**config.mk**
```make
export PLATFORM = ihp-sg13g2
export DESIGN_NAME = fifo_wr_ctrl
export DESIGN_NICKNAME = d
export VERILOG_FILES = /design/src/rtl/fifo_pkg.sv /design/src/rtl/fifo_wr_ctrl_sync.sv /design/src/rtl/fifo_wr_ctrl.sv
export SDC_FILE = /design/constraint.sdc
export NUM_CORES = 1
export LEC_CHECK = 0
export BUFFER_PORTS_ARGS = -buffer_cell sg13g2_buf_2
export CAP_MARGIN = 20
export CORE_AREA = 25 25 111 114
export CTS_CLUSTER_DIAMETER = 40
export DETAILED_ROUTE_END_ITERATION = 7
export DIE_AREA = 0 0 136 139
export SLEW_MARGIN = 20
export SYNTH_ARGS = -nofsm -noshare
export SYNTH_HDL_FRONTEND = slang
export SYNTH_HIERARCHICAL = 1
export SYNTH_SLANG_ARGS = --single-unit
```
**constraint.sdc**
```tcl
create_clock -name wr_clk -period 5 [get_ports wr_clk]
set_clock_uncertainty 0.15 [all_clocks]
set_input_delay 0.25 -clock wr_clk [delete_from_list [all_inputs] [get_ports wr_clk]]
set_output_delay 0.25 -clock wr_clk [all_outputs]
set_load 0.03 [all_outputs]
```
**src/rtl/fifo_pkg.sv**
```systemverilog
// Shared helpers for the async FIFO pointer logic: Gray/binary conversion and depth.
// Latency: pure functions, no state.
// Backpressure: not applicable; used by both write- and read-domain controllers.
package fifo_pkg;

    // Widest pointer the helpers handle; callers zero-extend narrower pointers.
    localparam int PTR_MAX_W = 32;

    // Number of RAM entries addressed by aw address bits.
    function automatic int fifo_depth(input int aw);
        return 1 << aw;
    endfunction

    // Binary to Gray over the low w bits; bits above w come back as zero.
    function automatic logic [PTR_MAX_W-1:0] bin2gray(input logic [PTR_MAX_W-1:0] b,
                                                      input int w);
        logic [PTR_MAX_W-1:0] m;
        m = b;
        for (int i = 0; i < PTR_MAX_W; i++) begin
            if (i >= w) m[i] = 1'b0;
        end
        return m ^ (m >> 1);
    endfunction

    // Gray to binary over the low w bits; each binary bit is the XOR of all Gray bits at or above it.
    function automatic logic [PTR_MAX_W-1:0] gray2bin(input logic [PTR_MAX_W-1:0] g,
                                                      input int w);
        logic [PTR_MAX_W-1:0] m;
        logic [PTR_MAX_W-1:0] b;
        m = g;
        for (int i = 0; i < PTR_MAX_W; i++) begin
            if (i >= w) m[i] = 1'b0;
        end
        b[PTR_MAX_W-1] = m[PTR_MAX_W-1];
        for (int i = PTR_MAX_W - 2; i >= 0; i--) begin
            b[i] = b[i+1] ^ m[i];
        end
        return b;
    endfunction

endpackage

```
**src/rtl/fifo_wr_ctrl_sync.sv**
```systemverilog
// Multi-flop synchroniser chain with synchronous reset, for Gray pointers crossing clock domains.
// Latency: STAGES destination-clock edges from d to q.
// Backpressure: none; samples every edge.
module sync_nff #(
    parameter int WIDTH  = 5,
    parameter int STAGES = 2
) (
    input  logic             clk,
    input  logic             rst,
    input  logic [WIDTH-1:0] d,
    output logic [WIDTH-1:0] q,
    output logic [WIDTH-1:0] q_nxt
);

    logic [WIDTH-1:0] stage [STAGES];

    // Shift the asynchronous input through the chain; reset clears every stage.
    always_ff @(posedge clk) begin
        if (rst) begin
            for (int i = 0; i < STAGES; i++) stage[i] <= '0;
        end else begin
            stage[0] <= d;
            for (int i = 1; i < STAGES; i++) stage[i] <= stage[i-1];
        end
    end

    assign q     = stage[STAGES-1];
    // Value the last stage captures on the coming edge, so consumers can register flags without extra delay.
    assign q_nxt = stage[STAGES-2];

endmodule

```
**src/rtl/fifo_wr_ctrl.sv**
```systemverilog
// Async FIFO write-domain controller: write pointer, synchronised read pointer, full/almost_full/level/overflow.
// Latency: wr_ack combinational; flags registered on the accepting edge; read-side changes seen SYNC_STAGES edges later.
// Backpressure: wr_ack drops while full; a refused write sets sticky overflow until cleared.
module fifo_wr_ctrl
    import fifo_pkg::*;
#(
    parameter int ADDR_WIDTH  = 4,
    parameter int SYNC_STAGES = 2,
    parameter int AF_MARGIN   = 2
) (
    input  logic                  wr_clk,
    input  logic                  wr_rst,
    input  logic                  wr_en,
    input  logic                  clr_overflow,
    input  logic [ADDR_WIDTH:0]   rd_gray_ptr,
    output logic                  wr_ack,
    output logic [ADDR_WIDTH-1:0] wr_addr,
    output logic [ADDR_WIDTH:0]   wr_gray_ptr,
    output logic                  full,
    output logic                  almost_full,
    output logic [ADDR_WIDTH:0]   wr_level,
    output logic                  overflow
);

    localparam int PW    = ADDR_WIDTH + 1;
    localparam int DEPTH = fifo_depth(ADDR_WIDTH);
    localparam logic [PW-1:0] AF_THRESH = PW'(DEPTH - AF_MARGIN);

    logic [PW-1:0] wbin;
    logic [PW-1:0] wgray;
    logic [PW-1:0] wbin_nxt;
    logic [PW-1:0] wgray_nxt;
    logic [PW-1:0] rq_gray;
    logic [PW-1:0] rq_gray_nxt;
    logic [PW-1:0] rq_bin_nxt;
    logic [PW-1:0] level_nxt;
    logic          full_nxt;
    logic          af_nxt;

    // Read pointer stays in Gray until it has crossed into this domain.
    sync_nff #(
        .WIDTH  (PW),
        .STAGES (SYNC_STAGES)
    ) u_rq_sync (
        .clk   (wr_clk),
        .rst   (wr_rst),
        .d     (rd_gray_ptr),
        .q     (rq_gray),
        .q_nxt (rq_gray_nxt)
    );

    assign wr_ack = wr_en && !full;

    // Next-state pointer and flags use the read pointer the synchroniser presents on this edge,
    // so a write and a read-side update in the same cycle are both reflected immediately.
    always_comb begin
        wbin_nxt   = wbin + {{ADDR_WIDTH{1'b0}}, wr_ack};
        wgray_nxt  = PW'(bin2gray(PTR_MAX_W'(wbin_nxt), PW));
        rq_bin_nxt = PW'(gray2bin(PTR_MAX_W'(rq_gray_nxt), PW));
        level_nxt  = wbin_nxt - rq_bin_nxt;
        full_nxt   = (wgray_nxt == {~rq_gray_nxt[PW-1:PW-2], rq_gray_nxt[PW-3:0]});
        af_nxt     = (level_nxt >= AF_THRESH);
    end

    // Pointer and status registers; reset overrides any write in flight.
    always_ff @(posedge wr_clk) begin
        if (wr_rst) begin
            wbin        <= '0;
            wgray       <= '0;
            full        <= 1'b0;
            almost_full <= 1'b0;
            wr_level    <= '0;
        end else begin
            wbin        <= wbin_nxt;
            wgray       <= wgray_nxt;
            full        <= full_nxt;
            almost_full <= af_nxt;
            wr_level    <= level_nxt;
        end
    end

    // Sticky overflow: a refused write wins over a same-cycle clear.
    always_ff @(posedge wr_clk) begin
        if (wr_rst)              overflow <= 1'b0;
        else if (wr_en && full)  overflow <= 1'b1;
        else if (clr_overflow)   overflow <= 1'b0;
    end

    assign wr_addr     = wbin[ADDR_WIDTH-1:0];
    assign wr_gray_ptr = wgray;

endmodule

```
==> results of run 1 <==
-- layout make-up --
| cell class | count | area (µm²) | share of cell area (%) |
|---|---|---|---|
| clock buffers | 5 | 72.58 | 2.226 |
| clock inverters | 2 | 10.89 | 0.3339 |
| flip-flops and latches | 22 | 1078 | 33.05 |
| tie cells | 22 | 159.7 | 4.897 |
| multi-input cells | 142 | 1555 | 47.69 |
| repair buffers | 39 | 330.2 | 10.13 |
| inverters | 10 | 54.43 | 1.669 |
-- metal layers --
metal	GRT usage, %	part of all wire [%]	wire length, µm	up-vias
Metal5	0	0	0	-
Metal3	6.084	46	2233	8
Metal4	0	0.64	31	0
Metal2	8.859	53	2559	567
Metal1	-	-	-	736
-- path summary, 6_finish.rpt --
| kind | endpoint | slack, ns | cells past startpoint |
|---|---|---|---|
| worst min register to register | overflow | 0.17 | 2 |
| worst max register to register | almost_full | 2.79 | 9 |
| worst max-delay path | almost_full | 2.79 | 9 |
| worst min-delay path | u_rq_sync/stage[0][1] | 0.06 | 2 |
-- state kept, by name, summed over array words and instances, names as in the netlist --
register	count
u_rq_sync/stage	5
wbin	5
wr_level	5
wr_gray_ptr	4
almost_full	1
full	1
overflow	1
-- critical path: cells and delay by family (launching register included) --
| kind | cells | cell delay [ns] |
|---|---|---|
| mux | 3 | 0.50 |
| buf+inv | 2 | 0.44 |
| compound gates | 2 | 0.42 |
| simple gates | 2 | 0.38 |
| flops | 1 | 0.19 |
-- power groups by stage --
stage / Clock (mW) / Sequential, mW / Combinational [mW]
after floorplan: 0 / 0.273 / 0.0610
after global placement: 0 / 0.262 / 0.0890
after detailed placement: 0 / 0.262 / 0.0898
after CTS: 0.0844 / 0.259 / 0.0899
after global routing: 0.0928 / 0.260 / 0.0979
final: 0.0795 / 0.259 / 0.0890
==> results.md, run 1 <==
* Launching point of the worst reg2reg path: full
* Worst-Margin Slew at 0.3801 ns
* Routed wire length per instance at between 15 and 20 µm
* Post-DR vias/cell at approximately 5.4
* Fin crit period at 2.214 ns
* Min-Delay Path Class: in2reg
* Clock latency on the worst-skew pair at 0.20 ns
* Number of sinks on the clock net at 22
* Pin count of the biggest net entering global routing at 9
* Final TNS setup at 0 ns
* Count of antenna-violating nets left after detailed routing at 0
* Overall track demand over capacity in global routing at approximately 3.7%
* Antenna violations before repair at 0
* Placement Setup Slack at roughly 2.7 ns
* Endpoint class of the critical path: flop
* Status: complete, no violations
* Cell area after placement at 3177 µm²
* Endpoints failing hold at 0
* Global-route wire length before repair at 7.704 mm
* Overflow after GRT at 0
* Most frequent CP cell: sg13g2_mux2_1
* Share of layout cells above drive strength 1 at about 16%
* Setup WS post-layout at 2.786 ns
* Delay of the slowest critical-path stage at around 0.30 ns
* Worst Setup Path Type: reg2reg
* Count of routing violations after the opening detailed-route iteration at 76
* Commonest cells after routing, fill and taps aside: sg13g2_nor2_1 (27), sg13g2_buf_2 (26), sg13g2_xnor2_1 (22), sg13g2_dfrbpq_1 (22), sg13g2_tiehi (22)
* I/O Buffers at 26
* Maximum buffer depth of the clock tree at 2
* Via count of the first global-routing pass at 1,295
* Average cell area after synthesis at roughly 15 µm²
* Ports placed on the boundary at 27
* Total clock buffers created by CTS at 5
* Power after layout at approximately 0.43 mW
* Number of rows created at floorplan at 23
* Final Cell Area at 3260 µm²
* Clock-pin slew on the worst setup and hold paths at roughly 0.050 ns
* Clock root buffer master: sg13g2_buf_4
* Effective utilization at floorplan at between 30% and 40%
* Internal Dissipation at 0.3310 mW
* Inserted tap cell count at 0
* Quantity of hold-fixing buffers added after cts at 0
* Core Box Area at ~7400 µm²
* Horizontal die dimension at approximately 140 µm
* Sequence of cells on the critical path: nand2b_1 -> inv_1 -> mux2_1 -> mux2_1 -> a221oi_1 -> buf_1 -> mux2_1 -> or3_2 -> a221oi_1
* Cells after DPL at ~240
* Number of detailed-route iterations in the first pass at 4
* Final standard cell count with taps included and fillers excluded at ~240
* Worst VDD drop at between 0.7 and 0.8 mV
* # Max-Cap Violations at 0
* Setup repair after global routing missed its margin: no
* Area grow syn2layout at 13.09%
* Final setup fails at 0
* Routed Wire Length at between 4 and 5 mm
* Number of gates resized after CTS at 0
* Required time of the worst setup path at ~4.9 ns
* Synthesis Warnings at 4
* Sw power at 0.09660 mW
* Fraction of power spent switching nets at 22.58%
* Combinational cell fraction of total power at 20.8%
* Number of inserted diodes at 0
* Final Max Tran Viols at 0
* Relative contribution of the clock network to total power at 18.6%
* CP max stage cell: sg13g2_a221oi_1
* Full die area at around 19,000 µm²
* Number of H-tree levels at 2
* Worst Setup Start Kind: flop
* Utilization after layout at 43.89%
* Post-CTS setup-driven buffer insertion count at 0
* DRC at 0
* Worst slack on hold paths at roughly 0.061 ns
* Most common library cell in the layout ignoring fill and taps: sg13g2_nor2_1
* Fill cell count at slightly below 500
* Final net count at ~250
* Mapped cell area at between 2000 and 3000 µm²
* HPWL after DPL at between 3 and 4 mm
* Total via count in the routed design at ~1,300
* Maximum operating frequency at 451.7 MHz
* Highest net fanout along the worst path at 8
* Number of instances in the synthesized netlist at between 150 and 200
* Ratio of total power to cell area at 131.2 nW/µm²
* Fraction of power consumed by sequential logic at between 60% and 70%
* Slew Limit Headroom at a little over four fifths
* Hold wc startpoint: rd_gray_ptr[1]
* Die outline height at between 100 and 150 µm
* Pins over their fanout limit at 0
* Placer's final routability congestion estimate at around 0.48
* Data arrival time at the worst-slack endpoint at between 2 and 2.5 ns
* Lkg Pwr at approximately 270 nW
* Critical path launch point: full
* Ratio of final minimum period to clock period at 44.28%
* CTS tree: built
No activity file was read; power rests on OpenSTA's default activity.
==> run 2: changes to the inputs <==
==> constraint.sdc (replaced) <==
create_clock -name wr_clk -period 2.3 [get_ports wr_clk]
set_clock_uncertainty 0.15 [all_clocks]
set_input_delay 0.115 -clock wr_clk [delete_from_list [all_inputs] [get_ports wr_clk]]
set_output_delay 0.115 -clock wr_clk [all_outputs]
set_load 0.03 [all_outputs]
==> run 2 against run 1 <==
  * Clock-buffer cell count unchanged
  * Sequential share of layout area decreased by 1.5 points
  * Worst hold slack improved by 0.14 ns
  * Via count rose by 4.1%
  * Non-clock buffer count rose by 11
  * Die area did not move
  * First-iteration DRC count rose by 58%
  * Wire length increased by 2.0%
  * Sequential cell count is the same
  * Final cell count up 4.5%
  * Combinational power is 130% higher
  * Critical path depth up 3
  * Critical endpoint unchanged
  * Largest power group unchanged
==> results.md, run 2 (synthesis results as in run 1) <==
* Status: complete, no violations
* Number of cells traversed by the worst hold path at 2
* Routed Wire Length at 4.919 mm
* Lkg Pwr at between 200 and 300 nW
* Final Max Tran Viols at 0
* Overflow after GRT at 0
* Core Box Area at about 7400 µm²
* Die outline height at about 140 µm
* Highest net fanout along the worst path at 6
* Cell family contributing the most delay on the critical path: buffers and inverters
* Metal4 WL at about 42 µm
* HPWL after DPL at 3.876 mm
* Final net count at roughly 260
* Length of routed wiring on Metal2 at between 2 and 3 mm
* CP max stage cell: sg13g2_dlygate4sd3_1
* CTS tree: built
* Maximum operating frequency at a little under 500 MHz
* Delay of the slowest critical-path stage at ~0.34 ns
* Number of gates resized after CTS at 0
* Final standard cell count with taps included and fillers excluded at approximately 250
* Clock latency on the worst-skew pair at 0.19 ns
* Horizontal die dimension at roughly 140 µm
* Fill cell count at between 400 and 500
* Pins over their fanout limit at 0
* Biggest registers after layout: u_rq_sync/stage (5), wbin (5), wr_level (5)
* Clock-pin slew on the worst setup and hold paths at about 0.050 ns
* Count of antenna-violating nets left after detailed routing at 0
* Worst Setup Start Kind: input port
* Setup repair after global routing missed its margin: no
* Share of layout cells above drive strength 1 at approximately 16%
* Number of buffers and inverters on the critical path at 4
* Endpoint class of the critical path: flop
* Required time of the worst setup path at ~2.2 ns
* Via count of the first global-routing pass at about 1,400
* Number of cells on the critical path at 12
* Global-route wire length before repair at 8.208 mm
* Worst-Margin Slew at 0.3858 ns
* Final TNS setup at 0 ns
* Final setup fails at 0
* Slew Limit Headroom at 84.61%
* Cells after DPL at ~240
* Worst VDD drop at approximately 4.0 mV
* Number of rows created at floorplan at 23
* Sequence of cells on the critical path: dlygate4sd3_1 -> buf_2 -> nand2b_1 -> buf_1 -> or2_1 -> xnor2_1 -> buf_1 -> xnor2_1 -> a221oi_1 -> nor2_1 -> nor4_1 -> a221oi_1
* Number of inserted diodes at 0
* Post-DR vias/cell at about 5.4
* Endpoints failing hold at 0
* Sequential cell area at 1078 µm²
* Number of detailed-route iterations in the first pass at 4
* Worst Setup Path Type: in2reg
* Effective utilization at floorplan at around two fifths
* Number of H-tree levels at 2
* FF-to-FF path depth at 9
* Ports placed on the boundary at 27
* Inserted tap cell count at 0
* Routed length on Metal3 at roughly 2.3 mm
* DRC at 0
* Number of sinks on the clock net at 22
* Area of combinational cells with multiple inputs at 1555 µm²
* Commonest cells after routing, fill and taps aside: sg13g2_nor2_1 (27), sg13g2_buf_2 (27), sg13g2_xnor2_1 (22), sg13g2_dfrbpq_1 (22), sg13g2_tiehi (22)
* Area grow syn2layout at 18.44%
* Total clock buffers created by CTS at 5
* Count of routing violations after the opening detailed-route iteration at 120
* Overall track demand over capacity in global routing at under 10%
* Full die area at around 19,000 µm²
* Fin crit period at roughly 2.1 ns
* Data arrival time at the worst-slack endpoint at roughly 2.0 ns
* Worst slack on hold paths at approximately 0.20 ns
* Routed wire length per instance at ~19 µm
* Min-Delay Path Class: reg2reg
* Power after layout at 0.9372 mW
* Clock root buffer master: sg13g2_buf_4
* Maximum buffer depth of the clock tree at 2
* Antenna violations before repair at 0
* Ratio of total power to cell area at 274.5 nW/µm²
* I/O Buffers at 26
* Ratio of final minimum period to clock period at between 90% and 100%
* Placer's final routability congestion estimate at approximately 0.47
* # Max-Cap Violations at 0
* Pin count of the biggest net entering global routing at 9
* Total via count in the routed design at about 1,400
[run 2: changes by cell type in the layout (fill, tap and decap cells not counted), sizes merged]
cell	before	now
buf	44	47
dlygate4sd3	0	8
[run 2: timing repair]
item	in CTS	in global routing
hold endpoints to repair	6	0
hold buffers	8	0
setup buffers	0	0
[run 2: layout make-up]
class,instances,area share [%]
clock buffer,5,2.125
clock inverter,2,0.3188
inverter,10,1.594
multi-input combinational,142,45.54
sequential,22,31.56
tie,22,4.676
timing repair buffer,50,14.19
[run 2: through the flow]
stage	setup WS, ns	instance area [µm²]	util, %
2_1_floorplan	0.2896	3028	-
3_3_place_gp	0.3286	3201	43.09
3_5_place_dp	0.3331	3201	43.09
4_1_cts	0.2243	3415	45.97
5_1_grt	0.05281	3415	45.97
6_report	0.2200	3415	45.97
[run 2: tightest hold or removal path, cell delays in order, from the launching register on]
cell and delay (ns):
sg13g2_dfrbpq_1 0.20, sg13g2_xnor2_1 0.08, sg13g2_nor4_1 0.03
[run 2: power breakdown]
group	switching, mW	internal (mW)
Clock	0.0885	0.0828
Combinational	0.111	0.0900
Sequential	0.0103	0.554
Total	0.210	0.727
[run 2: per-layer routing]
metal	vias to the layer above	part of all wire (%)	track usage (%)
Metal3	10	46	6.104
Metal4	0	0.85	0
Metal5	-	0	0
Metal1	762	-	-
Metal2	593	53	9.241
[run 2: final timing paths]
check / slack, ns / from / to
worst min-delay path: 0.20 / u_rq_sync/stage[0][2] / full
worst min register to register: 0.20 / u_rq_sync/stage[0][2] / full
worst max register to register: 0.31 / u_rq_sync/stage[0][3] / almost_full
worst max-delay path: 0.22 / wr_en / almost_full
==> run 3: changes to the inputs <==
--- a/config.mk
+++ b/config.mk
@@ -7,12 +7,12 @@
 export LEC_CHECK = 0
 export BUFFER_PORTS_ARGS = -buffer_cell sg13g2_buf_2
 export CAP_MARGIN = 20
-export CORE_AREA = 25 25 111 114
+export CORE_AREA = 25 25 99 102
 export CTS_CLUSTER_DIAMETER = 40
 export DETAILED_ROUTE_END_ITERATION = 7
-export DIE_AREA = 0 0 136 139
+export DIE_AREA = 0 0 124 127
+export PLACE_DENSITY = 0.65
 export SLEW_MARGIN = 20
 export SYNTH_ARGS = -nofsm -noshare
 export SYNTH_HDL_FRONTEND = slang
-export SYNTH_HIERARCHICAL = 1
 export SYNTH_SLANG_ARGS = --single-unit
==> run 3 against run 2 <==
  * Via count decreased by 25%
  * Setup slack better by 0.13 ns
  * First-iteration DRC count down 42%
  * Sequential power down 0.7%
  * Global-route usage barely moved
  * Clock-buffer cell count stayed put
  * Synthesized cell count down 25%
  * Wire length shrank 20%
  * Clock power down 2%
  * Largest power group unchanged
==> results.md, run 3 <==
* Maximum buffer depth of the clock tree at 2
* HPWL after DPL at 3.143 mm
* Die outline height at about 130 µm
* Cell with the most instances after synthesis: sg13g2_dfrbpq_1
* Overall track demand over capacity in global routing at roughly 3.7%
* Main combinational cell family by area after synthesis: simple AND/OR/NAND/NOR gates
* Fill cell count at about 300
* Min-Delay Path Class: reg2reg
* Number of rows created at floorplan at 19
* Mux cell area share after synthesis at 3.176%
* Core Box Area at 5274 µm²
* Total via count in the routed design at about 1,000
* Total clock buffers created by CTS at 5
* Clock latency on the worst-skew pair at between 0.15 and 0.2 ns
* Required time of the worst setup path at between 2 and 2.5 ns
* Distinct cells, synth at 30
* Share of layout cells above drive strength 1 at about 18%
* Slew Limit Headroom at between 80% and 90%
* Cells after DPL at around 190
* DRC at 0
* Pins over their fanout limit at 0
* Global-route wire length before repair at between 6 and 7 mm
* Post-synthesis xor/xnor area fraction at ~14%
* Fraction of the mapped netlist area in simple logic gates at 21.69%
* Compound-cell area share of the yosys netlist at under 10%
* Ratio of final minimum period to clock period at 84.75%
* Maximum operating frequency at 513.0 MHz
* Placer's final routability congestion estimate at 0.5269
* Clock-pin slew on the worst setup and hold paths at ~0.040 ns
* Count of antenna-violating nets left after detailed routing at 0
* Ratio of total power to cell area at slightly above 300 nW/µm²
* Share of the synthesized area in the top cell type at a little under half
* Final TNS setup at 0 ns
* Setup WS post-layout at ~0.35 ns
* Number of detailed-route iterations in the first pass at 4
* # Max-Cap Violations at 0
* Average cell area after synthesis at between 15 and 20 µm²
* Final net count at around 210
* Synthesis Warnings at 1
* Final setup fails at 0
* Biggest registers after layout: u_rq_sync.stage (5), wbin (5), wr_level (5)
* Area of combinational cells with multiple inputs at approximately 1100 µm²
* Overflow after GRT at 0
* Clock root buffer master: sg13g2_buf_4
* Routed Wire Length at between 3 and 4 mm
* Most common library cell in the layout ignoring fill and taps: sg13g2_buf_2
* Most frequently used flop master after synthesis: sg13g2_dfrbpq_1
* Area grow syn2layout at 23.32%
* FF-to-FF path depth at 7
* Number of sinks on the clock net at 22
* Fin crit period at about 1.9 ns
* Worst-Margin Slew at 0.2646 ns
* Highest net fanout along the worst path at 5
* Horizontal die dimension at 124 µm
* Full die area at 15,750 µm²
* Antenna violations before repair at 0
* Ports placed on the boundary at 27
* Number of gates resized after CTS at 0
* Number of H-tree levels at 2
* Yosys reg bits at 22
* Worst Setup Start Kind: input port
* Data arrival time at the worst-slack endpoint at 1.86 ns
* Lkg Pwr at 164.0 nW
* Routed wire length per instance at roughly 19 µm
* Number of cells traversed by the worst hold path at 2
* Top area cells in the synthesized netlist: sg13g2_dfrbpq_1 (46%), sg13g2_xnor2_1 (9.3%), sg13g2_nor2_1 (5.3%)
* Worst Setup Path Type: in2reg
* Final Max Tran Viols at 0
* Final standard cell count with taps included and fillers excluded at roughly 200
* Worst VDD drop at 2.433 mV
* Post-DR vias/cell at ~5
* Inserted tap cell count at 0
* Endpoint class of the critical path: flop
* Sequential cell area at between 1000 and 1500 µm²
* I/O Buffers at 26
* Portion of the post-synthesis area used by sequential elements at 46.01%
* Effective utilization at floorplan at between 40% and 50%
* Count of routing violations after the opening detailed-route iteration at 70
* Via count of the first global-routing pass at about 1,100
* Cell accounting for the most synthesized area: sg13g2_dfrbpq_1
* Endpoints failing hold at 0
* Status: complete, no violations
* Setup repair after global routing missed its margin: no
* Post-synth top cells: sg13g2_dfrbpq_1 (22), sg13g2_nor2_1 (17), sg13g2_xnor2_1 (15)
* Commonest cells after routing, fill and taps aside: sg13g2_buf_2 (26), sg13g2_dfrbpq_1 (22), sg13g2_tiehi (22)
* Placement Setup Slack at between 0.5 and 0.6 ns
* Number of inserted diodes at 0
* Mapped cell area at about 2300 µm²
* CTS tree: built
* Number of instances in the synthesized netlist at ~140
* Pin count of the biggest net entering global routing at 9
## run 3: cell type report
cell class / instances / area share (%)
Multi-Input combinational cell: 103 / 38.38
Clock buffer: 5 / 2.513
Clock inverter: 2 / 0.3769
Tie cell: 22 / 5.528
Inverter: 9 / 1.696
Sequential cell: 22 / 37.31
Timing Repair Buffer: 40 / 14.20
## run 3: critical path: stages
cell	delay (ns)
sg13g2_dlygate4sd3_1	0.35
sg13g2_buf_2	0.08
sg13g2_nor2b_2	0.14
sg13g2_buf_1	0.15
sg13g2_mux2_2	0.21
sg13g2_a221oi_1	0.18
sg13g2_o21ai_1	0.18
sg13g2_nand3_1	0.09
sg13g2_nand4_1	0.15
sg13g2_mux2_1	0.18
sg13g2_o21ai_1	0.05
## run 3: repair_timing
item,in CTS,in global routing
endpoints found under the hold margin,9,0
hold buffers,8,0
setup buffers,0,0
## run 3: power by group
group	internal [mW]	switching, mW	total [mW]
logic	0.0699	0.0907	0.161
registers	0.551	0.00970	0.561
clock network	0.0827	0.0837	0.167
## run 3: path summary, 6_finish.rpt
check	slack (ns)	end	startpoint
worst max register to register	0.48	almost_full	u_rq_sync.stage[0][3]
worst max-delay path	0.35	almost_full	wr_en
worst min register to register	0.16	overflow	overflow
worst min-delay path	0.16	overflow	overflow
## run 3: metal layers
layer   routed length [µm]  part of all wire, %  global-route usage (%)  vias up
Metal2                2164                   55                   9.535      426
Metal4                  65                  1.7                       0        0
Metal3                1694                   43                   5.798       10
Metal5                   0                    0                       0        -
Metal1                   -                    -                       -      582
## run 3: per-stage QoR
| stage | instance area, µm² | utilization [%] | total power, mW | hold WS [ns] |
|---|---|---|---|---|
| floorplan | 2495 | - | 0.6847 | 0.05513 |
| global placement | 2674 | 50.71 | 0.7188 | 0.1182 |
| detailed placement | 2674 | 50.71 | 0.7212 | 0.1184 |
| CTS | 2889 | 54.76 | 0.8987 | 0.1621 |
| global route | 2889 | 54.76 | 0.9362 | 0.1946 |
| finish | 2889 | 54.76 | 0.8882 | 0.1644 |
## run 3: cell families (layout without fill, tap and decap cells)
logic type	Yosys count	in the layout
and+or+nand+nor	57	57
xor gates and xnor gates	23	23
DFF	22	22
AOI/OAI and AO/OA	19	19
buffers and inverters	15	56
muxes	4	4
other	1	22
